--- src/rtl/imcorw_mix_apply_if.sv ---
// Bus bundle for imcorw_mix_apply: raw-quad write side, weight pop side and
// corrected-quad output. The DUT takes the slave view; the driver takes the master view.
interface imcorw_mix_apply_if #(
  parameter int DW_IN  = 10,
  parameter int DW_DEC = 8
);
  logic [1:0]          CFA;
  logic                vsync;
  logic                hsync;
  logic [4*DW_IN-1:0]  data_in;
  logic                w_valid;
  logic [DW_DEC:0]     imcorw_mixrb;
  logic                hsync_out;
  logic [4*DW_IN-1:0]  data_out;
  logic                fifo_ovf;
  logic                fifo_udf;

  modport master (
    output CFA, vsync, hsync, data_in, w_valid, imcorw_mixrb,
    input  hsync_out, data_out, fifo_ovf, fifo_udf
  );

  modport slave (
    input  CFA, vsync, hsync, data_in, w_valid, imcorw_mixrb,
    output hsync_out, data_out, fifo_ovf, fifo_udf
  );
endinterface

--- src/rtl/imcorw_mix_apply.sv ---
// Over-exposure mix apply: buffers raw Bayer quads until their weight arrives,
// then blends R and B toward the green average by that weight (2-stage pipe).

// One colour lane of the blend: (w*g_avg + (1.0-w)*px + 0.5) >> DW_DEC.
module imcorw_mix_lane #(
  parameter int DW_IN  = 10,
  parameter int DW_DEC = 8
) (
  input  logic [DW_DEC:0]   w,
  input  logic [DW_IN-1:0]  g_avg,
  input  logic [DW_IN-1:0]  px,
  output logic [DW_IN-1:0]  px_out
);
  localparam int MW = DW_IN + DW_DEC + 2;

  logic [MW-1:0]       acc;
  logic [DW_DEC:0]     w_inv;
  logic [DW_DEC+1:0]   unused_bits;

  // Weighted sum with rounding; w <= 1.0 keeps the result within DW_IN bits.
  always_comb begin
    w_inv       = {1'b1, {DW_DEC{1'b0}}} - w;
    acc         = MW'(w) * MW'(g_avg) + MW'(w_inv) * MW'(px) + MW'(1 << (DW_DEC - 1));
    px_out      = acc[DW_DEC +: DW_IN];
    unused_bits = {acc[MW-1:DW_DEC+DW_IN], acc[DW_DEC-1:0]};
  end
endmodule

module imcorw_mix_apply #(
  parameter int DW_IN      = 10,
  parameter int DW_DEC     = 8,
  parameter int FIFO_DEPTH = 8
) (
  input  logic clk,
  input  logic rst_n,
  imcorw_mix_apply_if.slave bus
);
  localparam int QW     = 4 * DW_IN;
  localparam int AW     = $clog2(FIFO_DEPTH);
  localparam int WW     = DW_DEC + 1;
  localparam int STAGES = 2;
  localparam int NUM_LANES = 2;   // lane 0 = R, lane 1 = B
  localparam logic [WW-1:0] W_ONE = {1'b1, {DW_DEC{1'b0}}};
  localparam logic [AW:0]   FULL  = (AW+1)'(FIFO_DEPTH);

  typedef struct packed {
    logic [DW_IN-1:0] r;
    logic [DW_IN-1:0] g1;
    logic [DW_IN-1:0] g2;
    logic [DW_IN-1:0] b;
  } quad_t;

  // FIFO state
  logic              vsync_d1_q;
  logic              flush;
  logic [AW-1:0]     wr_ptr_q, wr_ptr_d, rd_ptr_q, rd_ptr_d, wr_addr;
  logic [AW:0]       cnt_q, cnt_d;
  logic              ovf_q, ovf_d, udf_q, udf_d;
  logic              wr_en, rd_en;
  logic [QW-1:0]     mem_q [FIFO_DEPTH];

  // Pipeline state
  logic [STAGES:1]   vld_pipe_q, vld_pipe_d;
  logic [3:0][DW_IN-1:0] sl;
  quad_t             q_pop, s1_q, s1_d;
  logic [DW_IN:0]    gsum;
  logic              unused_gsum;
  logic [DW_IN-1:0]  gavg_q, gavg_d;
  logic [WW-1:0]     w_q, w_d;
  logic [NUM_LANES-1:0][DW_IN-1:0] rb_in, rb_out;
  logic [QW-1:0]     dout_q, dout_d;

  // FIFO control: flush on vsync rise wins over reads; a coincident write lands in entry 0.
  always_comb begin
    flush    = bus.vsync & ~vsync_d1_q;
    wr_ptr_d = wr_ptr_q;
    rd_ptr_d = rd_ptr_q;
    cnt_d    = cnt_q;
    ovf_d    = ovf_q;
    udf_d    = udf_q;
    wr_en    = 1'b0;
    rd_en    = 1'b0;
    wr_addr  = wr_ptr_q;
    if (flush) begin
      wr_en    = bus.hsync;
      wr_addr  = '0;
      rd_ptr_d = '0;
      wr_ptr_d = bus.hsync ? AW'(1) : '0;
      cnt_d    = bus.hsync ? (AW+1)'(1) : '0;
      ovf_d    = 1'b0;
      udf_d    = 1'b0;
    end else begin
      rd_en = bus.w_valid & (cnt_q != '0);
      // a read in the same cycle frees the slot, so a write at full still lands
      wr_en = bus.hsync & ((cnt_q != FULL) | rd_en);
      if (bus.w_valid & (cnt_q == '0)) udf_d = 1'b1;
      if (bus.hsync & ~wr_en)          ovf_d = 1'b1;
      if (wr_en) wr_ptr_d = wr_ptr_q + AW'(1);
      if (rd_en) rd_ptr_d = rd_ptr_q + AW'(1);
      cnt_d = cnt_q + (AW+1)'(wr_en) - (AW+1)'(rd_en);
    end
  end

  // FIFO pointers, count and sticky flags
  always_ff @(posedge clk or negedge rst_n) begin
    if (!rst_n) begin
      vsync_d1_q <= 1'b0;
      wr_ptr_q   <= '0;
      rd_ptr_q   <= '0;
      cnt_q      <= '0;
      ovf_q      <= 1'b0;
      udf_q      <= 1'b0;
    end else begin
      vsync_d1_q <= bus.vsync;
      wr_ptr_q   <= wr_ptr_d;
      rd_ptr_q   <= rd_ptr_d;
      cnt_q      <= cnt_d;
      ovf_q      <= ovf_d;
      udf_q      <= udf_d;
    end
  end

  // Quad storage; contents are only meaningful below the count, so no reset
  always_ff @(posedge clk) begin
    if (wr_en) mem_q[wr_addr] <= bus.data_in;
  end

  // Stage 1: CFA demux of the popped quad, green average and weight clamp
  always_comb begin
    sl = mem_q[rd_ptr_q];
    case (bus.CFA)
      2'b00:   q_pop = '{r: sl[2], g1: sl[3], g2: sl[0], b: sl[1]};
      2'b01:   q_pop = '{r: sl[3], g1: sl[2], g2: sl[1], b: sl[0]};
      2'b10:   q_pop = '{r: sl[0], g1: sl[2], g2: sl[1], b: sl[3]};
      default: q_pop = '{r: sl[1], g1: sl[3], g2: sl[0], b: sl[2]};
    endcase
    gsum        = {1'b0, q_pop.g1} + {1'b0, q_pop.g2};
    unused_gsum = gsum[0];
    vld_pipe_d  = {vld_pipe_q[STAGES-1:1], rd_en};
    s1_d        = s1_q;
    gavg_d      = gavg_q;
    w_d         = w_q;
    if (rd_en) begin
      s1_d   = q_pop;
      gavg_d = gsum[DW_IN:1];
      w_d    = (bus.imcorw_mixrb > W_ONE) ? W_ONE : bus.imcorw_mixrb;
    end
  end

  // Per-lane R/B blend
  assign rb_in[0] = s1_q.r;
  assign rb_in[1] = s1_q.b;
  for (genvar l = 0; l < NUM_LANES; l++) begin : g_lane
    imcorw_mix_lane #(.DW_IN(DW_IN), .DW_DEC(DW_DEC)) u_lane (
      .w      (w_q),
      .g_avg  (gavg_q),
      .px     (rb_in[l]),
      .px_out (rb_out[l])
    );
  end

  // Stage 2: repack in the input CFA order; output holds between pulses
  always_comb begin
    dout_d = dout_q;
    if (vld_pipe_q[1]) begin
      case (bus.CFA)
        2'b00:   dout_d = {s1_q.g1, rb_out[0], rb_out[1], s1_q.g2};
        2'b01:   dout_d = {rb_out[0], s1_q.g1, s1_q.g2, rb_out[1]};
        2'b10:   dout_d = {rb_out[1], s1_q.g1, s1_q.g2, rb_out[0]};
        default: dout_d = {s1_q.g1, rb_out[1], rb_out[0], s1_q.g2};
      endcase
    end
  end

  // Pipeline registers
  always_ff @(posedge clk or negedge rst_n) begin
    if (!rst_n) begin
      vld_pipe_q <= '0;
      s1_q       <= '0;
      gavg_q     <= '0;
      w_q        <= '0;
      dout_q     <= '0;
    end else begin
      vld_pipe_q <= vld_pipe_d;
      s1_q       <= s1_d;
      gavg_q     <= gavg_d;
      w_q        <= w_d;
      dout_q     <= dout_d;
    end
  end

  assign bus.hsync_out = vld_pipe_q[STAGES];
  assign bus.data_out  = dout_q;
  assign bus.fifo_ovf  = ovf_q;
  assign bus.fifo_udf  = udf_q;
endmodule

--- src/flat_wrapper.sv ---
// flat-port wrapper written by rule: the top's interface ports become plain ports
module imcorw_mix_apply_flat 
#(
  parameter int DW_IN      = 10,
  parameter int DW_DEC     = 8,
  parameter int FIFO_DEPTH = 8
)
  (clk, rst_n, bus_CFA, bus_vsync, bus_hsync, bus_data_in, bus_w_valid, bus_imcorw_mixrb, bus_hsync_out, bus_data_out, bus_fifo_ovf, bus_fifo_udf);
  imcorw_mix_apply_if #(.DW_IN(DW_IN), .DW_DEC(DW_DEC)) bus_i ();
  input  logic clk;
  input  logic rst_n;
  input wire logic [$bits(bus_i.CFA)-1:0] bus_CFA;
  input wire logic [$bits(bus_i.vsync)-1:0] bus_vsync;
  input wire logic [$bits(bus_i.hsync)-1:0] bus_hsync;
  input wire logic [$bits(bus_i.data_in)-1:0] bus_data_in;
  input wire logic [$bits(bus_i.w_valid)-1:0] bus_w_valid;
  input wire logic [$bits(bus_i.imcorw_mixrb)-1:0] bus_imcorw_mixrb;
  output wire logic [$bits(bus_i.hsync_out)-1:0] bus_hsync_out;
  output wire logic [$bits(bus_i.data_out)-1:0] bus_data_out;
  output wire logic [$bits(bus_i.fifo_ovf)-1:0] bus_fifo_ovf;
  output wire logic [$bits(bus_i.fifo_udf)-1:0] bus_fifo_udf;
  assign bus_i.CFA = bus_CFA;
  assign bus_i.vsync = bus_vsync;
  assign bus_i.hsync = bus_hsync;
  assign bus_i.data_in = bus_data_in;
  assign bus_i.w_valid = bus_w_valid;
  assign bus_i.imcorw_mixrb = bus_imcorw_mixrb;
  assign bus_hsync_out = bus_i.hsync_out;
  assign bus_data_out = bus_i.data_out;
  assign bus_fifo_ovf = bus_i.fifo_ovf;
  assign bus_fifo_udf = bus_i.fifo_udf;
  imcorw_mix_apply #(.DW_IN(DW_IN), .DW_DEC(DW_DEC), .FIFO_DEPTH(FIFO_DEPTH)) u_core (.clk(clk), .rst_n(rst_n), .bus(bus_i));
endmodule
--- config.mk ---
export PLATFORM = ihp-sg13g2
export DESIGN_NAME = imcorw_mix_apply_flat
export DESIGN_NICKNAME = d
export VERILOG_FILES = /design/src/rtl/imcorw_mix_apply_if.sv /design/src/rtl/imcorw_mix_apply.sv /design/src/flat_wrapper.sv
export SDC_FILE = /design/constraint.sdc
export NUM_CORES = 1
export LEC_CHECK = 0
export ABC_AREA = 1
export BUFFER_PORTS_ARGS = -buffer_cell sg13g2_buf_2
export CAP_MARGIN = 30
export CORE_UTILIZATION = 47
export CTS_BUF_LIST = sg13g2_buf_16
export CTS_CLUSTER_SIZE = 8
export DETAILED_ROUTE_END_ITERATION = 7
export GPL_ROUTABILITY_DRIVEN = 0
export PLACE_DENSITY = 0.62
export SYNTH_ARGS = -nofsm -noshare
export SYNTH_HDL_FRONTEND = slang
export SYNTH_SLANG_ARGS = --single-unit
--- constraint.sdc ---
create_clock -name clk -period 4.43 [get_ports clk]
set_clock_uncertainty 0.05 [all_clocks]
set_input_delay 0.2215 -clock clk [delete_from_list [all_inputs] [get_ports clk]]
set_output_delay 0.2215 -clock clk [all_outputs]
set_load 0.1 [all_outputs]
--- ihp-sg13g2_excerpts/config.mk ---
# Some lines of ihp-sg13g2/config.mk
# A value set with ?= is a default, which the design's own settings replace.
export DONT_USE_CELLS += \
sg13g2_lgcp_1 \
sg13g2_sighold \
sg13g2_slgcp_1 \
sg13g2_dfrbp_2
export CORE_MARGIN ?= 17.5
export PLACE_DENSITY ?= 0.65
export MIN_ROUTING_LAYER    ?= Metal2
export MAX_ROUTING_LAYER    ?= Metal5
--- ihp-sg13g2_excerpts/tech.lef ---
# Some lines of ihp-sg13g2/lef/sg13g2_tech.lef
LAYER Metal2
  TYPE ROUTING ;
  DIRECTION VERTICAL ;
  PITCH 0.48 ;
  WIDTH 0.20 ;
END Metal2
LAYER Metal3
  TYPE ROUTING ;
  DIRECTION HORIZONTAL ;
  PITCH 0.42 ;
  WIDTH 0.20 ;
END Metal3
LAYER Metal4
  TYPE ROUTING ;
  DIRECTION VERTICAL ;
  PITCH 0.48 ;
  WIDTH 0.20 ;
END Metal4
LAYER Metal5
  TYPE ROUTING ;
  DIRECTION HORIZONTAL ;
  PITCH 0.42 ;
  WIDTH 0.20 ;
END Metal5
# Some lines of ihp-sg13g2/lef/sg13g2_stdcell.lef
SITE CoreSite
  CLASS CORE ;
  SIZE 0.48 BY 3.78 ;
END CoreSite
--- ihp-sg13g2_excerpts/setRC.tcl ---
# Some lines of ihp-sg13g2/setRC.tcl
# Resistance in kohm and capacitance in pF, per um of wire. Final timing uses extracted values instead.
set_layer_rc -layer Metal2 -resistance 2.53519E-03 -capacitance 1.69121E-04
set_layer_rc -layer Metal3 -resistance 1.54329E-03 -capacitance 1.82832E-04
set_layer_rc -layer Metal4 -resistance 6.31424E-04 -capacitance 1.66454E-04
set_layer_rc -layer Metal5 -resistance 6.84051E-04 -capacitance 8.57431E-05
set_wire_rc -signal -resistance 2.07259E-03 -capacitance 1.73072E-04
set_wire_rc -clock -resistance 2.48603E-03 -capacitance 1.44812E-04
--- ihp-sg13g2_excerpts/cells.lib ---
/* An excerpt, not the whole library; the values are those that the flow read. It holds, for a
   selection of cell families, the type with the most total area after synthesis of the first run.
   It also covers part of the worst setup path after synthesis of the first run. Some of that path's
   arcs have their delay table, in full. The other tables are samples, cut to their first index
   points. Everything else is left out. */
/* ihp-sg13g2/lib/sg13g2_stdcell_typ_1p20V_25C.lib */
library (sg13g2_stdcell_typ_1p20V_25C) {
  delay_model : table_lookup;
  capacitive_load_unit (1,pf);
  leakage_power_unit : "1pW";
  time_unit : "1ns";
  voltage_unit : "1V";
  nom_temperature : 25;
  nom_voltage : 1.2;
  operating_conditions (sg13g2_stdcell_typ_1p20V_25C) {
    process : 1;
    temperature : 25;
    voltage : 1.2;
  }
  power_lut_template (POWER_7x7ds1) {
    variable_1 : input_transition_time;
    variable_2 : total_output_net_capacitance;
  }
  lu_table_template (TIMING_DELAY_7x7ds1) {
    variable_1 : input_net_transition;
    variable_2 : total_output_net_capacitance;
  }
  power_lut_template (passive_POWER_7x1ds1) {
    variable_1 : input_transition_time;
  }
  cell (sg13g2_dfrbpq_1) {
    area : 48.9888;
    cell_leakage_power : 510.516;
    pin (Q) {
      direction : "output";
      function : "IQ";
      timing () {
        related_pin : "CLK";
        timing_sense : non_unate;
        timing_type : rising_edge;
        cell_rise (TIMING_DELAY_7x7ds1) {
          index_1 ("0.0186, 0.0966, 0.174, 0.3294, 0.6408, 1.263, 2.5074");
          index_2 ("0.001, 0.0234, 0.039, 0.0648, 0.108, 0.18, 0.3");
          values ( \
            "0.156312, 0.221556, 0.264872, 0.336742, 0.456284, 0.655461, 0.98727", \
            "0.193883, 0.259702, 0.303134, 0.374646, 0.494267, 0.693571, 1.02603", \
            "0.219552, 0.28525, 0.328671, 0.400172, 0.519756, 0.718981, 1.05283", \
            "0.258003, 0.323679, 0.367198, 0.438686, 0.558207, 0.75734, 1.0894", \
            "0.313349, 0.378983, 0.422406, 0.494019, 0.613563, 0.812697, 1.14462", \
            "0.389671, 0.455303, 0.498808, 0.570266, 0.689911, 0.889149, 1.22102", \
            "0.492522, 0.55849, 0.601935, 0.673454, 0.793027, 0.992345, 1.32417" \
          );
        }
      }
    }
    pin (CLK) {
      direction : "input";
      capacitance : 0.00276968;
      rise_capacitance : 0.00296935;
      fall_capacitance : 0.00253673;
      internal_power () {
        rise_power (passive_POWER_7x1ds1) {
          index_1 ("0.0186, 0.0966");
          values ( \
            "0.0110468, 0.0106605" \
          );
        }
      }
    }
    pin (D) {
      direction : "input";
      capacitance : 0.00141962;
      rise_capacitance : 0.00140953;
      fall_capacitance : 0.00142972;
    }
    pin (RESET_B) {
      direction : "input";
      capacitance : 0.00508666;
      rise_capacitance : 0.00509659;
      fall_capacitance : 0.00507838;
    }
    ff (IQ,IQN) {
      clear : "RESET_B'";
      clocked_on : "CLK";
      next_state : "D";
    }
  }
  cell (sg13g2_nand2_1) {
    area : 7.2576;
    cell_leakage_power : 81.2456;
    pin (Y) {
      direction : "output";
      function : "!(A*B)";
      timing () {
        related_pin : "B";
        timing_sense : negative_unate;
        timing_type : combinational;
        cell_rise (TIMING_DELAY_7x7ds1) {
          index_1 ("0.0186, 0.0966, 0.174, 0.3294, 0.6408, 1.263, 2.5074");
          index_2 ("0.001, 0.0234, 0.039, 0.0648, 0.108, 0.18, 0.3");
          values ( \
            "0.0264791, 0.090237, 0.133536, 0.204924, 0.324401, 0.523744, 0.855106", \
            "0.0522366, 0.133473, 0.178013, 0.249646, 0.36911, 0.568743, 0.899858", \
            "0.0659379, 0.1681, 0.217453, 0.29175, 0.411651, 0.610547, 0.942475", \
            "0.0840519, 0.222351, 0.284003, 0.369849, 0.497313, 0.699015, 1.03054", \
            "0.106256, 0.301444, 0.384298, 0.495999, 0.649235, 0.869541, 1.20945", \
            "0.131124, 0.403961, 0.522651, 0.673976, 0.877915, 1.15026, 1.53505", \
            "0.154918, 0.530652, 0.699457, 0.919187, 1.20134, 1.57142, 2.06205" \
          );
        }
      }
      internal_power () {
        related_pin : "B";
        rise_power (POWER_7x7ds1) {
          index_1 ("0.0186, 0.0966");
          index_2 ("0.001, 0.0234");
          values ( \
            "0.00191815, 0.00206323", \
            "0.00176814, 0.00192937" \
          );
        }
      }
    }
    pin (A) {
      direction : "input";
      capacitance : 0.00288593;
      rise_capacitance : 0.00292764;
      fall_capacitance : 0.00284422;
    }
    pin (B) {
      direction : "input";
      capacitance : 0.00297812;
      rise_capacitance : 0.00309603;
      fall_capacitance : 0.0028602;
    }
  }
  cell (sg13g2_nor2_1) {
    area : 7.2576;
    pin (Y) {
      direction : "output";
      function : "!(A+B)";
      timing () {
        related_pin : "B";
        timing_sense : negative_unate;
        timing_type : combinational;
        cell_fall (TIMING_DELAY_7x7ds1) {
          index_1 ("0.0186, 0.0966, 0.174, 0.3294, 0.6408, 1.263, 2.5074");
          index_2 ("0.001, 0.0234, 0.039, 0.0648, 0.108, 0.18, 0.3");
          values ( \
            "0.0219387, 0.0737406, 0.108211, 0.165142, 0.260506, 0.419373, 0.68405", \
            "0.0431965, 0.119781, 0.157191, 0.215366, 0.310773, 0.469518, 0.734276", \
            "0.0545436, 0.154157, 0.198188, 0.261703, 0.359724, 0.518755, 0.783124", \
            "0.0688692, 0.205559, 0.262306, 0.339533, 0.449556, 0.615191, 0.880689", \
            "0.0873237, 0.280785, 0.358076, 0.459941, 0.597672, 0.790102, 1.0737", \
            "0.10902, 0.384406, 0.495475, 0.63532, 0.822689, 1.06863, 1.40788", \
            "0.131103, 0.515321, 0.67762, 0.882984, 1.14255, 1.48329, 1.92656" \
          );
        }
      }
    }
    pin (A) {
      direction : "input";
      capacitance : 0.00304068;
      rise_capacitance : 0.00301218;
      fall_capacitance : 0.00306918;
    }
    pin (B) {
      direction : "input";
      capacitance : 0.00291906;
      rise_capacitance : 0.00299277;
      fall_capacitance : 0.00284534;
    }
  }
  cell (sg13g2_o21ai_1) {
    area : 9.072;
    cell_leakage_power : 126.64;
    pin (Y) {
      direction : "output";
      function : "!((A1+A2)*B1)";
    }
    pin (A1) {
      direction : "input";
      capacitance : 0.00337155;
      rise_capacitance : 0.00346418;
      fall_capacitance : 0.00327892;
    }
    pin (A2) {
      direction : "input";
      capacitance : 0.0033406;
      rise_capacitance : 0.00352754;
      fall_capacitance : 0.00315366;
    }
    pin (B1) {
      direction : "input";
      capacitance : 0.00320963;
      rise_capacitance : 0.00329962;
      fall_capacitance : 0.00311964;
    }
  }
  cell (sg13g2_xnor2_1) {
    area : 14.5152;
    cell_leakage_power : 194.767;
    pin (Y) {
      direction : "output";
      function : "!(A^B)";
    }
    pin (A) {
      direction : "input";
      capacitance : 0.00562179;
      rise_capacitance : 0.00565498;
      fall_capacitance : 0.0055886;
    }
    pin (B) {
      direction : "input";
      capacitance : 0.00508831;
      rise_capacitance : 0.00510961;
      fall_capacitance : 0.00506701;
    }
  }
}
---- Word-level counts from Yosys, hierarchy flattened ----
Memories as Yosys holds them, arrays and structs flattened.
Cells that the tools add are included.
word-level totals
  bits in registers ....................... 114
  RAM bits ................................ 320
  word-level logic and storage cells ...... 66
  memories kept ........................... 1
memory list
  memory        words  width  rd ports  clocked after memory_dff  wr ports  line                    text
  u_core.mem_q  8      40     1         0                         1         imcorw_mix_apply.sv:60  logic [QW-1:0] mem_q [FIFO_DEPTH];
cells by class
  add/sub/neg operators ................... 10
  multiply operators ...................... 3
  $lt $le $gt $ge ......................... 1
  eq/ne operators ......................... 3
  mux-type cells .......................... 19
  bitwise gates (word level) .............. 8
  reduce and logical (&&, ||, !) cells .... 7
operators by type and width
  cell                                                                   count
  40-bit one-hot mux with 3 select lines                                 2
  9-bit by 10-bit multiplier with 18-bit output                          3
  18-bit adder                                                           2
  18-bit by 8-bit adder with 18-bit output, second input constant        2
  3-bit 2-to-1 mux                                                       5
  10-bit by 10-bit adder with 11-bit output                              1
  1-bit 2-to-1 mux                                                       10
  9-bit greater-than comparator, second input constant                   1
  9-bit 2-to-1 mux                                                       1
  9-bit subtractor, first input constant                                 1
  2-bit nonzero test                                                     4
  3-bit by 1-bit adder with 3-bit output, second input constant          2
  1-bit bitwise AND                                                      5
  4-bit by 1-bit adder with 4-bit output                                 1
  4-bit logical NOT                                                      1
  4-bit 2-to-1 mux                                                       1
  4-bit inequality test, second input constant                           1
  4-bit nonzero test                                                     1
  4-bit by 1-bit subtractor with 4-bit output                            1
  2-bit by 1-bit equality test with 1-bit output, second input constant  1
  2-bit equality test, second input constant                             1
  2-bit logical NOT                                                      1
  1-bit inverter                                                         2
  1-bit OR                                                               1

---- Longest topological paths before layout ----
Gate-level depths: netlist of the first run.
  depth after elaboration ................. 8
  gate-level depth with buffers ........... 53

---- Hierarchy ----
Synthesis of the first run repeated with hierarchy kept, for this count alone.
second synthesis, totals
  cell total of the unflattened synthesis .. 4889
  area, all modules ....................... 62094.2 sq um
modules (own cells, without submodules)
  module            times used  cells an instance  area an instance (sq um)  sequential area each (sq um)
  imcorw_mix_apply  1           2401               38652.9                   21261.1
  imcorw_mix_lane   2           1244               11720.6                   0.0

---- Worst setup path after synthesis of the first run ----
No wires, ideal clock.
  path type ............................... register to register
  from .................................... register u_core.gavg_q[3]
  to ...................................... register u_core.dout_q[29] (netlist: u_core.bus.data_out[29])
  arrival time ............................ 3437 ps
  setup slack ............................. 826 ps
  cell stages (with the launch flop) ...... 44
  path buffers ............................ 7
  clock period less this slack ............ 3604 ps
  path through ............................ dfrbpq_1 -> buf_16 -> nand2_2 -> xnor2_1 -> nor2_1 -> nor2_2 -> xor2_1 -> xnor2_1 -> nand3_1 -> nand2_1 -> nand2b_1 -> a21oi_1 -> inv_2 -> nand3_1 -> buf_4 -> nand2_2 -> inv_1 -> nand2_2 -> [8 not listed] -> nand2_2 -> a21oi_2 -> nand2b_2 -> nand2_2 -> or2_1 -> buf_2 -> nand2_1 -> xnor2_1 -> nand2_2 -> nand2_2 -> nand2_2 -> nand2_2 -> nand3_1 -> nand3_1 -> buf_8 -> nand3_1 -> nor2b_2 -> nor2b_2
on the way
  cells in the longest elaborated chain, start to end .. 4
ends and longest elaborated chain
  what                                             line                     text
  start, declared                                  imcorw_mix_apply.sv:68   logic [DW_IN-1:0] gavg_q, gavg_d;
  start signal, assigned                           imcorw_mix_apply.sv:186  gavg_q <= gavg_d;
  9-bit by 10-bit multiplier with 18-bit output *  imcorw_mix_apply.sv:23   acc = MW'(w) * MW'(g_avg) + MW'(w_inv) * MW'(px) + MW'(1 << (DW_DEC - 1));
  18-bit adder                                     imcorw_mix_apply.sv:23
  18-bit by 8-bit adder with 18-bit output         imcorw_mix_apply.sv:23
  40-bit one-hot mux with 3 select lines *         imcorw_mix_apply.sv:166  case (bus.CFA)
  end signal, assigned                             imcorw_mix_apply.sv:188  dout_q <= dout_d;
  end, declared                                    imcorw_mix_apply.sv:71   logic [QW-1:0] dout_q, dout_d;
Every way passes the cells marked *; elsewhere a longest branch is shown, timed or not.
A chain may end at the register's enable or synchronous reset.

---- Worst setup path in the final report of the first run ----
  from .................................... register u_core.gavg_q[3]
  to ...................................... register u_core.dout_q[9] (netlist: u_core.bus.data_out[9])
Same word-level chain as after synthesis.

---- Cells and area after synthesis of the first run, for the excerpt's cell types ----
instances and area
  library cell      count  area (sq um)
  dfrbpq_1          434    21261.1
  nand2_1           925    6713.3
  o21ai_1           453    4109.6
  xnor2_1           215    3120.8
  nor2_1            320    2322.4
  other types (29)  2178   20112.4
  all cells         4525   57639.6

---- Cell delays on the worst setup path before layout of the first run ----
No wires, ideal clock.
start of the path
  path type ............................... register to register
  launch clock arrival .................... 0.0000 ns
arc by arc
  library cell     arc     edge in and out  slew at the input (ns)  load (pF)  cell delay (ns)
  dfrbpq_1         CLK->Q  rise->rise       0.0000                  0.0173     0.1948
  buf_16           A->X    rise->rise       0.0798                  0.0366     0.0927
  nand2_2          B->Y    rise->fall       0.0258                  0.0116     0.0591
  xnor2_1          A->Y    fall->rise       0.0499                  0.0132     0.1384
  nor2_1           B->Y    rise->fall       0.1392                  0.0055     0.0672
  nor2_2           B->Y    fall->rise       0.0464                  0.0088     0.0639
  xor2_1           A->X    rise->rise       0.0586                  0.0132     0.1635
  xnor2_1          B->Y    rise->rise       0.1375                  0.0124     0.1607
  nand3_1          C->Y    rise->fall       0.1446                  0.0057     0.1244
  nand2_1          B->Y    fall->rise       0.0802                  0.0061     0.0646
  nand2b_1         B->Y    rise->fall       0.0498                  0.0030     0.0562
  a21oi_1          A1->Y   fall->rise       0.0359                  0.0089     0.0995
  [20 not listed]  n/a     n/a              n/a                     n/a        n/a
  nand2_1          A->Y    fall->rise       0.0265                  0.0051     0.0370
  xnor2_1          B->Y    rise->rise       0.0397                  0.0116     0.1188
  nand2_2          B->Y    rise->fall       0.1271                  0.0055     0.0744
  nand2_2          A->Y    fall->rise       0.0408                  0.0116     0.0426
  nand2_2          A->Y    rise->fall       0.0464                  0.0169     0.0728
  nand2_2          A->Y    fall->rise       0.0656                  0.0058     0.0402
  nand3_1          A->Y    rise->fall       0.0313                  0.0086     0.0946
  nand3_1          A->Y    fall->rise       0.0955                  0.0087     0.0775
  buf_8            A->X    rise->rise       0.0624                  0.0125     0.0816
  nand3_1          B->Y    rise->fall       0.0220                  0.0026     0.0643
  nor2b_2          B_N->Y  fall->fall       0.0556                  0.0055     0.0934
  nor2b_2          A->Y    fall->rise       0.0274                  0.0014     0.0343
at the end point
  arrival time ............................ 3.4369 ns
  data required time ...................... 4.2624 ns
  setup slack ............................. 0.8256 ns

==> reports/summary.log, run 1 <==
[detailed_routing] wire length after detailed routing 126800 µm
[synth] Yosys cell types 34
[cells_and_area] # diodes 0
[synth] warning count from the yosys run 1
[worst_setup_path] Critical Path Start u_core.gavg_q[3]
[detailed_routing] number of nets with antenna violations after routing 0
[worst_setup_path] worst-path cell with the longest stage delay dfrbpq_2
[synth] average size of a mapped cell 12.74 µm²
[detailed_routing] detailed-router iteration count before antenna repair 5
[clock_tree] TritonCTS Buffers 64
[timing] final-report hold violation count 0
[die] effective utilization at floorplan 47.37%
[worst_setup_path] worst-case register-to-register setup slack 0.38 ns
[worst_setup_path] Crit Reg-Reg Startpoint u_core.gavg_q[3]
[global_route] pin count of the biggest net entering global routing 9
[worst_setup_path] WP depth 39
[clock_tree] maximum level of the CTS H-tree 3
[placement] standard cell area after detailed placement 60240 µm²
[global_route] global-route congestion overflow total 0
[die] boundary pin count 99
[timing] Fin Hold WS 0.06212 ns
[synth] dominant cells by area after synthesis dfrbpq_1 (37%), nand2_1 (12%), o21ai_1 (7.1%)
[worst_setup_path] critical path's largest stage delay 0.24 ns
[synth] library cell occupying the most area in the post-synthesis netlist dfrbpq_1
[timing] total count of max-transition violations in the final report 0
[detailed_routing] highest routing layer actually used Metal5
[cells_and_area] net count reported at finish 5125
[timing] worst slew margin relative to its limit 70.20%
[cells_and_area] P&R area growth vs syn 10.63%
[hold_path] HP Class input pin to flip-flop
[run] max-cap violations 0
[die] floorplan die area 148400 µm²
[worst_setup_path] Crit. End Element flip-flop
[placement] number of buffers inserted by port buffering 98
[worst_setup_path] Reg2Reg Capture Point u_core.bus.data_out[9]
[global_route] overall global routing resource usage 10.81%
[worst_setup_path] buffers and inverters on the worst path 3
[synth] instance count of the mapped netlist 4525
[clock_tree] clock transition time at the flip-flop clock pins of the worst setup and hold paths 0.03 ns
[synth] combined area of all synthesized cells 57640 µm²
[worst_setup_path] Worst Setup Start Kind flip-flop
[clock_tree] clock root buffer buf_16
[detailed_routing] average detailed-routed wire length per instance 25.02 µm
[detailed_routing] wire length on Metal4 5474 µm
[die] Die Span X 385.2 µm
[die] total number of tap cells 0
[timing] Setup Viol. Count Final 0
[detailed_routing] Routed Metal2 length 68060 µm
[clock_tree] worst-case clock buffer depth 3
[global_route] number of antenna violations at the first check in global routing 0
[detailed_routing] starting DRC count in detailed routing 1665
[worst_setup_path] Most common cell on crit path nand2_2
[die] number of rows in the core area 92
[cells_and_area] post-route design area 63770 µm²
[worst_setup_path] data arrival time of the worst path 4.17 ns
[clock_tree] CTS tree built
[global_route] first-pass GRT wire length 192800 µm
[detailed_routing] number of design rule violations left after detail routing 0
[worst_setup_path] peak fanout along the critical path 7
[timing] min Tclk post-route 4.052 ns
[timing] FMAX 246.8 MHz
[placement] dpl hpwl 103000 µm
[worst_setup_path] endpoint of the most critical setup path u_core.bus.data_out[9]
[cells_and_area] most frequent standard cell in the layout excluding fill and tap cells nand2_1
[cells_and_area] most frequent cells in the layout nand2_1 (922), o21ai_1 (453), dfrbpq_1 (427), nand3_1 (392), inv_1 (372)
[synth] share of the yosys chip area belonging to registers 36.89%
[timing] slew at the pin closest to its max-slew limit 0.7473 ns
[timing] pins over their fanout limit 0
[cells_and_area] ratio of cells with drive above 1 in the final layout 7.654%
[worst_setup_path] CP delay by family, top simple AND/OR/NAND/NOR gates
[detailed_routing] length of routed Metal3 wiring 53190 µm
[synth] flops & latches, synth 434
[outcome] outcome completed
[synth] area share of the largest cell type after synthesis 36.89%
[worst_setup_path] type of the worst setup path flip-flop to flip-flop
[die] Core Region 121700 µm²
[detailed_routing] Via Count 29910
[worst_setup_path] length in cells of the worst reg-to-reg path 39
[die] y dimension of the die 385.2 µm
[global_route] number of global-route vias before repair 29160
[detailed_routing] post-detailed-route via-to-cell ratio 5.900
[clock_tree] clock insertion delay at the later pin of the skew report 0.29 ns
[timing] final critical-path share of the clock period 91.47%
[clock_tree] number of sinks handled by clock tree synthesis 434
[worst_setup_path] CP required 4.55 ns
[cells by family after synthesis]
kind of cell / Yosys count / synth area share [%]
buffers and inverters: 684 / 8.628
xor gates and xnor gates: 351 / 8.839
and+or+nand+nor: 2176 / 31.03
AOI/OAI and AO/OA: 877 / 14.54
muxes: 2 / 0.06296
other: 1 / 0.01259
DFF: 434 / 36.89
[layout make-up]
cell class	count	area (µm²)
clock buffers	66	2994
repair buffers	456	3589
multi-input cells	3406	31450
flip-flops and latches	434	21270
fillers	7377	57920
inverters	387	2141
tie cells	320	2322
[sequential cells by signal, summed over array words and instances (netlist names), 4 cells and up]
name	flops
u_core.gavg_q	10
u_core.bus.data_out	40
u_core.mem_q	320
u_core.cnt_q	4
u_core.s1_q	20
u_core.rb_in	20
u_core.w_q	9
[worst min-delay path by stage]
stage	to	cells after the start	start	slack [ns]
floorplan	u_core.vld_pipe_q[2]	0	u_core.vld_pipe_q[1]	0.14
global placement	u_core.mem_q[4][32]	2	u_core.mem_q[4][32]	0.22
detailed placement	u_core.mem_q[4][6]	2	u_core.mem_q[4][6]	0.23
CTS	u_core.w_q[7]	3	bus_imcorw_mixrb[7]	0.03
global route	u_core.w_q[7]	3	bus_imcorw_mixrb[7]	0.03
finish	u_core.w_q[7]	3	bus_imcorw_mixrb[7]	0.06
[Yosys cell counts (all sizes together)]
master and number:
or2 19, a221oi 27, nand3b 13, nor3 14, buf 297, o21ai 453
a22oi 102, and2 49, dfrbpq 434, nand2b 213, nor2 332, nand2 1055
nand4 5, a21o 18, inv 387, a21oi 277, nand3 392, mux2 2
nor4 3, xor2 136, tiehi 1, nor2b 81, xnor2 215
[routing by layer]
metal,vias up,global-route usage (%)
Metal5,-,0
Metal3,641,16.52
Metal2,13580,27.26
Metal4,8,0.4817
Metal1,15680,-
[per-stage QoR]
stage | util, % | worst slack [ns] | std cells | setup TNS [ns]
2_1_floorplan | - | 0.8255 | 4844 | 0
3_3_place_gp | 49.50 | 0.3266 | 4950 | 0
3_5_place_dp | 49.50 | 0.2068 | 4950 | 0
4_1_cts | 51.98 | 0.2052 | 5017 | 0
5_1_grt | 52.41 | -0.05728 | 5069 | -0.2738
6_report | 52.41 | 0.3779 | 5069 | 0
[what timing repair did]
action / 4_1_cts / 5_1_grt
endpoints found under the setup margin: 0 / 20
gates resized for setup: 0 / 29
setup buffers: 0 / 53
hold buffers: 1 / 0
endpoints found under the hold margin: 1 / 0
[worst reg2reg max path, delay by kind of cell, from the launching register on]
family	cells	stage delay, ns
AND/OR/NAND/NOR	28	2.10
XOR/XNOR	7	1.13
buffers and inverters	3	0.30
AO/OA/AOI/OAI	1	0.12
flip-flops	1	0.24
Power of run 1 is left out: the tool's default activity adds up to more than one toggle a clock period on the data nets, which glitch-free logic cannot reach.
==> run 2: changes to the inputs <==
--- a/config.mk
+++ b/config.mk
@@ -9,4 +9,5 @@
 export BUFFER_PORTS_ARGS = -buffer_cell sg13g2_buf_2
 export CAP_MARGIN = 30
+export CORE_MARGIN = 20
 export CORE_UTILIZATION = 47
 export CTS_BUF_LIST = sg13g2_buf_16
@@ -14,4 +15,5 @@
 export DETAILED_ROUTE_END_ITERATION = 7
 export GPL_ROUTABILITY_DRIVEN = 0
+export HOLD_SLACK_MARGIN = 0.1
 export PLACE_DENSITY = 0.62
 export SYNTH_ARGS = -nofsm -noshare
==> constraint.sdc (replaced) <==
create_clock -name clk -period 4.43 [get_ports clk]
set_clock_uncertainty 0.05 [all_clocks]
set_input_delay 0.886 -clock clk [delete_from_list [all_inputs] [get_ports clk]]
set_output_delay 0.886 -clock clk [all_outputs]
set_load 0.1 [all_outputs]
==> run 2 against run 1 <==
  * Critical path depth rose by 5
  * Fmax fell by 1.8%
  * Via count barely moved
  * Global-route usage fell by 0.30 points
  * Sequential cell count did not move
  * Routed wire length rose by 0.15%
  * Clock-buffer cell count did not move
  * Utilization rose by 0.56 points
  * Worst hold slack improved by 0.17 ns
  * Sequential share of layout area barely moved
==> reports/summary.log, run 2 (synthesis gave the netlist of run 1 again) <==
[clock_tree] number of sinks handled by clock tree synthesis 434
[die] total number of tap cells 0
[hold_path] hold_sp u_core.mem_q[4][15]
[detailed_routing] wire length after detailed routing 127000 µm
[hold_path] hold path cells 2
[detailed_routing] Via Count 29930
[die] effective utilization at floorplan 47.89%
[worst_setup_path] Worst Setup Start Kind flip-flop
[detailed_routing] number of design rule violations left after detail routing 0
[cells_and_area] Storage cell area 21270 µm²
[detailed_routing] post-detailed-route via-to-cell ratio 5.907
[cells_and_area] number of fill cells in the layout 7251
[die] number of rows in the core area 91
[worst_setup_path] length in cells of the worst reg-to-reg path 44
[clock_tree] clock transition time at the flip-flop clock pins of the worst setup and hold paths 0.02 ns
[placement] standard cell area after detailed placement 60310 µm²
[timing] FMAX 242.3 MHz
[placement] number of buffers inserted by port buffering 98
[cells_and_area] register with the highest flop count u_core.mem_q
[clock_tree] clock insertion delay at the later pin of the skew report 0.30 ns
[global_route] pin count of the biggest net entering global routing 9
[detailed_routing] detailed-router iteration count before antenna repair 5
[die] y dimension of the die 390.2 µm
[cells_and_area] P&R area growth vs syn 10.59%
[worst_setup_path] critical path's largest stage delay 0.24 ns
[die] Core Region 120400 µm²
[worst_setup_path] Reg2Reg Capture Point u_core.bus.data_out[39]
[timing] total count of max-transition violations in the final report 0
[hold_path] HP Class flip-flop to flip-flop
[detailed_routing] number of nets with antenna violations after routing 0
[timing] pins over their fanout limit 0
[worst_setup_path] type of the worst setup path flip-flop to flip-flop
[cells_and_area] ratio of cells with drive above 1 in the final layout 7.638%
[detailed_routing] average detailed-routed wire length per instance 25.06 µm
[placement] dpl hpwl 102500 µm
[outcome] outcome completed
[hold_path] Min-Delay Endpoint u_core.mem_q[4][15]
[die] Die Span X 390.2 µm
[global_route] routing layer with the top usage in global route Metal2
[clock_tree] CTS tree built
[detailed_routing] length of routed Metal3 wiring 53640 µm
[timing] final critical-path share of the clock period 93.18%
[cells_and_area] # diodes 0
[cells_and_area] net count reported at finish 5123
[cells_and_area] most frequent cells in the layout nand2_1 (921), o21ai_1 (453), dfrbpq_1 (430), nand3_1 (392), inv_1 (373)
[run] max-cap violations 0
[detailed_routing] Routed Metal2 length 67800 µm
[worst_setup_path] CP delay by family, top simple AND/OR/NAND/NOR gates
[die] floorplan die area 152300 µm²
[worst_setup_path] Crit Reg-Reg Startpoint u_core.gavg_q[3]
[cells_and_area] flip-flop count of the largest register, all copies and words added 320
[die] boundary pin count 99
[timing] final-report hold violation count 0
[worst_setup_path] peak fanout along the critical path 8
[timing] Fin Hold WS 0.2342 ns
[worst_setup_path] data arrival time of the worst path 4.26 ns
[worst_setup_path] Crit. End Element flip-flop
[timing] min Tclk post-route 4.128 ns
[detailed_routing] wire length on Metal4 5544 µm
[worst_setup_path] CP required 4.56 ns
[timing] worst setup margin 0.3023 ns
[cells_and_area] most frequent standard cell in the layout excluding fill and tap cells nand2_1
[worst_setup_path] worst-case register-to-register setup slack 0.30 ns
[global_route] first-pass GRT wire length 192900 µm
[worst_setup_path] Most common cell on crit path nand2_2
[detailed_routing] starting DRC count in detailed routing 1508
[clock_tree] maximum level of the CTS H-tree 3
[cells_and_area] post-route design area 63750 µm²
[clock_tree] clock root buffer buf_16
[timing] Setup Viol. Count Final 0
[cells_and_area] footprint of the multi-input gates 31450 µm²
[global_route] overall global routing resource usage 10.51%
[global_route] number of global-route vias before repair 28840
[global_route] number of antenna violations at the first check in global routing 0
[placement] Setup Slack @ Placement 0.1924 ns
[clock_tree] TritonCTS Buffers 64
[worst_setup_path] worst-path cell with the longest stage delay dfrbpq_2
[timing] slew at the pin closest to its max-slew limit 0.6296 ns
[global_route] Metal2 global-route usage 26.37%
[global_route] GR Metal4 Demand/Resource 0.4100%
[timing] worst slew margin relative to its limit 74.89%
[global_route] global-route congestion overflow total 0
[worst_setup_path] buffers and inverters on the worst path 3
[global_route] GRT Metal3 Usage 16.28%
[clock_tree] worst-case clock buffer depth 3
run 2: how the worst max path moves through the flow:
stage / start / end / depth (start not counted)
global placement: u_core.gavg_q[1] / u_core.bus.data_out[29] / 31
finish: u_core.gavg_q[3] / u_core.bus.data_out[39] / 44
detailed placement: u_core.w_q[2] / u_core.bus.data_out[39] / 37
global route: u_core.gavg_q[3] / u_core.bus.data_out[39] / 43
floorplan: u_core.gavg_q[3] / u_core.bus.data_out[29] / 43
CTS: u_core.w_q[2] / u_core.bus.data_out[39] / 37
run 2: area by class of cell:
cell class                 instances  share of cell area [%]
timing repair buffer             454                   5.615
tie                              320                   3.643
clock buffer                      66                   4.696
sequential                       434                   33.36
multi-input combinational       3406                   49.33
inverter                         387                   3.356
run 2: worst reg2reg max path, delay by kind of cell, from the launching register on:
family	cells	stage delay, ns
AOI/OAI and AO/OA	1	0.12
xor gates and xnor gates	3	0.43
buffers and inverters	3	0.35
DFF	1	0.24
and+or+nand+nor	37	2.84
run 2: stage by stage:
step	utilization, %	TNS, ns	std cells
floorplan	-	0	4844
detailed placement	50.10	0	4957
global route	52.96	-0.1517	5067
global placement	50.10	0	4957
finish	52.96	0	5067
CTS	52.59	0	5023
run 2: what timing repair did:
item / CTS / global route
resized for setup: 0 / 29
endpoints found under the setup margin: 0 / 20
hold buffers: 0 / 0
setup buffers: 0 / 44
run 2: per-layer routing:
layer,vias to the layer above,share of wire [%]
Metal5,-,0.0055
Metal4,2,4.4
Metal3,660,42
Metal2,13600,53
Metal1,15670,-
Power of run 2 is left out for the same reason.
==> run 3: changes to the inputs <==
CELL_PAD_IN_SITES_DETAIL_PLACEMENT = 0   (was not set)
CELL_PAD_IN_SITES_GLOBAL_PLACEMENT = 1   (was not set)
PLACE_DENSITY = 0.78   (was 0.62)
==> run 3 against run 2 <==
  * Worst setup slack better by 0.0011 ns
  * Utilization rose by 0.19 points
  * Fmax barely moved
  * Global-route usage grew 0.25 points
  * Clock-buffer cell count did not move
  * Sequential share of layout area fell by 0.12 points
  * Cell area grew 0.37%
  * Highest routed layer unchanged
  * Critical path type unchanged
  * Critical path depth fell by 6
  * Register-to-register slack about the same
==> reports/summary.log, run 3 (synthesis gave the netlist of run 1 again) <==
[global_route] overall global routing resource usage 10.76%
[clock_tree] clock transition time at the flip-flop clock pins of the worst setup and hold paths 0.03 ns
[worst_setup_path] data arrival time of the worst path 4.26 ns
[cells_and_area] net count reported at finish 5144
[detailed_routing] number of design rule violations left after detail routing 0
[timing] Fin Hold WS 0.2344 ns
[detailed_routing] Via Count 29820
[placement] Placed Instances 4965
[worst_setup_path] Most common cell on crit path nand2_2
[timing] worst slew margin relative to its limit 73.64%
[detailed_routing] starting DRC count in detailed routing 1475
[run] max-cap violations 0
[worst_setup_path] CP required 4.56 ns
[global_route] GRT Metal3 Usage 16.44%
[placement] standard cell area after detailed placement 60360 µm²
[placement] dpl hpwl 105300 µm
[clock_tree] clock root buffer buf_16
[timing] Setup TNS 0 ns
[cells_and_area] P&R area growth vs syn 11.00%
[global_route] GR Metal4 Demand/Resource 0.01913%
[worst_setup_path] Worst Setup Start Kind flip-flop
[detailed_routing] average detailed-routed wire length per instance 25.46 µm
[global_route] global-route congestion overflow total 0
[detailed_routing] detailed-router iteration count before antenna repair 5
[cells_and_area] # diodes 0
[clock_tree] clock insertion delay at the later pin of the skew report 0.30 ns
[detailed_routing] length of routed Metal3 wiring 54030 µm
[cells_and_area] Storage cell area 21270 µm²
[die] effective utilization at floorplan 47.89%
[detailed_routing] post-detailed-route via-to-cell ratio 5.860
[timing] slew at the pin closest to its max-slew limit 0.6609 ns
[clock_tree] worst-case clock buffer depth 3
[cells_and_area] ratio of cells with drive above 1 in the final layout 7.919%
[timing] pins over their fanout limit 0
[detailed_routing] Routed Metal2 length 71680 µm
[cells_and_area] most frequent cells in the layout nand2_1 (923), o21ai_1 (453), dfrbpq_1 (428), nand3_1 (392), inv_1 (374)
[die] number of rows in the core area 91
[cells_and_area] number of fill cells in the layout 7217
[clock_tree] CTS tree built
[cells_and_area] filler-free cell count of the finished design 5089
[timing] min Tclk post-route 4.127 ns
[clock_tree] maximum level of the CTS H-tree 3
[worst_setup_path] Crit. End Element flip-flop
[clock_tree] TritonCTS Buffers 64
[timing] final-report hold violation count 0
[cells_and_area] post-route design area 63980 µm²
[cells_and_area] register with the highest flop count u_core.mem_q
[hold_path] HP Class flip-flop to flip-flop
[global_route] first-pass GRT wire length 196900 µm
[placement] number of buffers inserted by port buffering 98
[global_route] number of global-route vias before repair 29270
[worst_setup_path] type of the worst setup path flip-flop to flip-flop
[clock_tree] number of sinks handled by clock tree synthesis 434
[worst_setup_path] critical path's largest stage delay 0.26 ns
[global_route] Metal2 global-route usage 27.68%
[cells_and_area] most frequent standard cell in the layout excluding fill and tap cells nand2_1
[die] boundary pin count 99
[die] floorplan die area 152300 µm²
[detailed_routing] wire length on Metal4 3828 µm
[detailed_routing] number of nets with antenna violations after routing 0
[worst_setup_path] peak fanout along the critical path 8
[die] Die Span X 390.2 µm
[global_route] routing layer with the top usage in global route Metal2
[outcome] outcome completed
[worst_setup_path] worst-path cell with the longest stage delay dfrbpq_1
[detailed_routing] wire length after detailed routing 129600 µm
[timing] Setup Viol. Count Final 0
[die] Core Region 120400 µm²
[timing] FMAX 242.3 MHz
[die] y dimension of the die 390.2 µm
[cells_and_area] footprint of the multi-input gates 31460 µm²
[global_route] pin count of the biggest net entering global routing 9
[die] total number of tap cells 0
[timing] final critical-path share of the clock period 93.15%
[global_route] number of antenna violations at the first check in global routing 0
[cells_and_area] flip-flop count of the largest register, all copies and words added 320
[timing] total count of max-transition violations in the final report 0
run 3: changes by cell type in the layout (fill, tap and decap cells not counted), moves of 2 or more:
cell      delta
buf_2        +6
buf_4        +4
dfrbpq_2     +2
dfrbpq_1     -2
buf_1       +10
nor2_1       -2
nand2_2      -2
nand2b_1     -2
nand2_1      +2
nor2_2       +2
nand2b_2     +2
run 3: final timing paths:
| check | from | to | slack, ns | cells after the start |
|---|---|---|---|---|
| min in group asynchronous | rst_n | u_core.bus.data_out[29] | 0.80 | 1 |
| hold / removal | u_core.mem_q[5][36] | u_core.mem_q[5][36] | 0.23 | 2 |
| max in group asynchronous | rst_n | u_core.w_q[7] | 2.72 | 4 |
| setup / recovery | u_core.w_q[4] | u_core.bus.data_out[19] | 0.30 | 38 |
| hold reg to reg | u_core.mem_q[5][36] | u_core.mem_q[5][36] | 0.23 | 2 |
| setup reg to reg | u_core.w_q[4] | u_core.bus.data_out[19] | 0.30 | 38 |
run 3: cell type report:
cell class                      instances  area share [%]
Inverter                              387           3.343
Clock buffer                           66           4.679
Multi-Input combinational cell       3406           49.17
Timing Repair Buffer                  475           5.921
Tie cell                              320           3.630
Clock inverter                          1        0.008507
Sequential cell                       434           33.25
run 3: what timing repair did:
item	4_1_cts	5_1_grt
setup endpoints to repair	0	20
setup buffers	0	57
gates resized for setup	0	39
endpoints found under the hold margin	0	0
hold buffers	0	0
run 3: per-layer routing:
metal / up-vias / part of all wire, %
Metal2: 13570 / 55
Metal5: - / 0.012
Metal4: 2 / 3.0
Metal3: 526 / 42
Metal1: 15720 / -
run 3: worst max-delay path: cells and delay by family (launching register included):
family,cells,cell delay [ns]
and+or+nand+nor,23,1.82
DFF,1,0.26
xor gates and xnor gates,8,1.20
buffers and inverters,7,0.70
run 3: through the flow:
stage          worst slack, ns  util, %
4_1_cts                 0.1428    52.64
2_1_floorplan           0.8255        -
5_1_grt               -0.03029    53.16
6_report                0.3034    53.16
3_3_place_gp            0.2437    50.15
3_5_place_dp            0.1790    50.15
Power of run 3 is left out for the same reason.
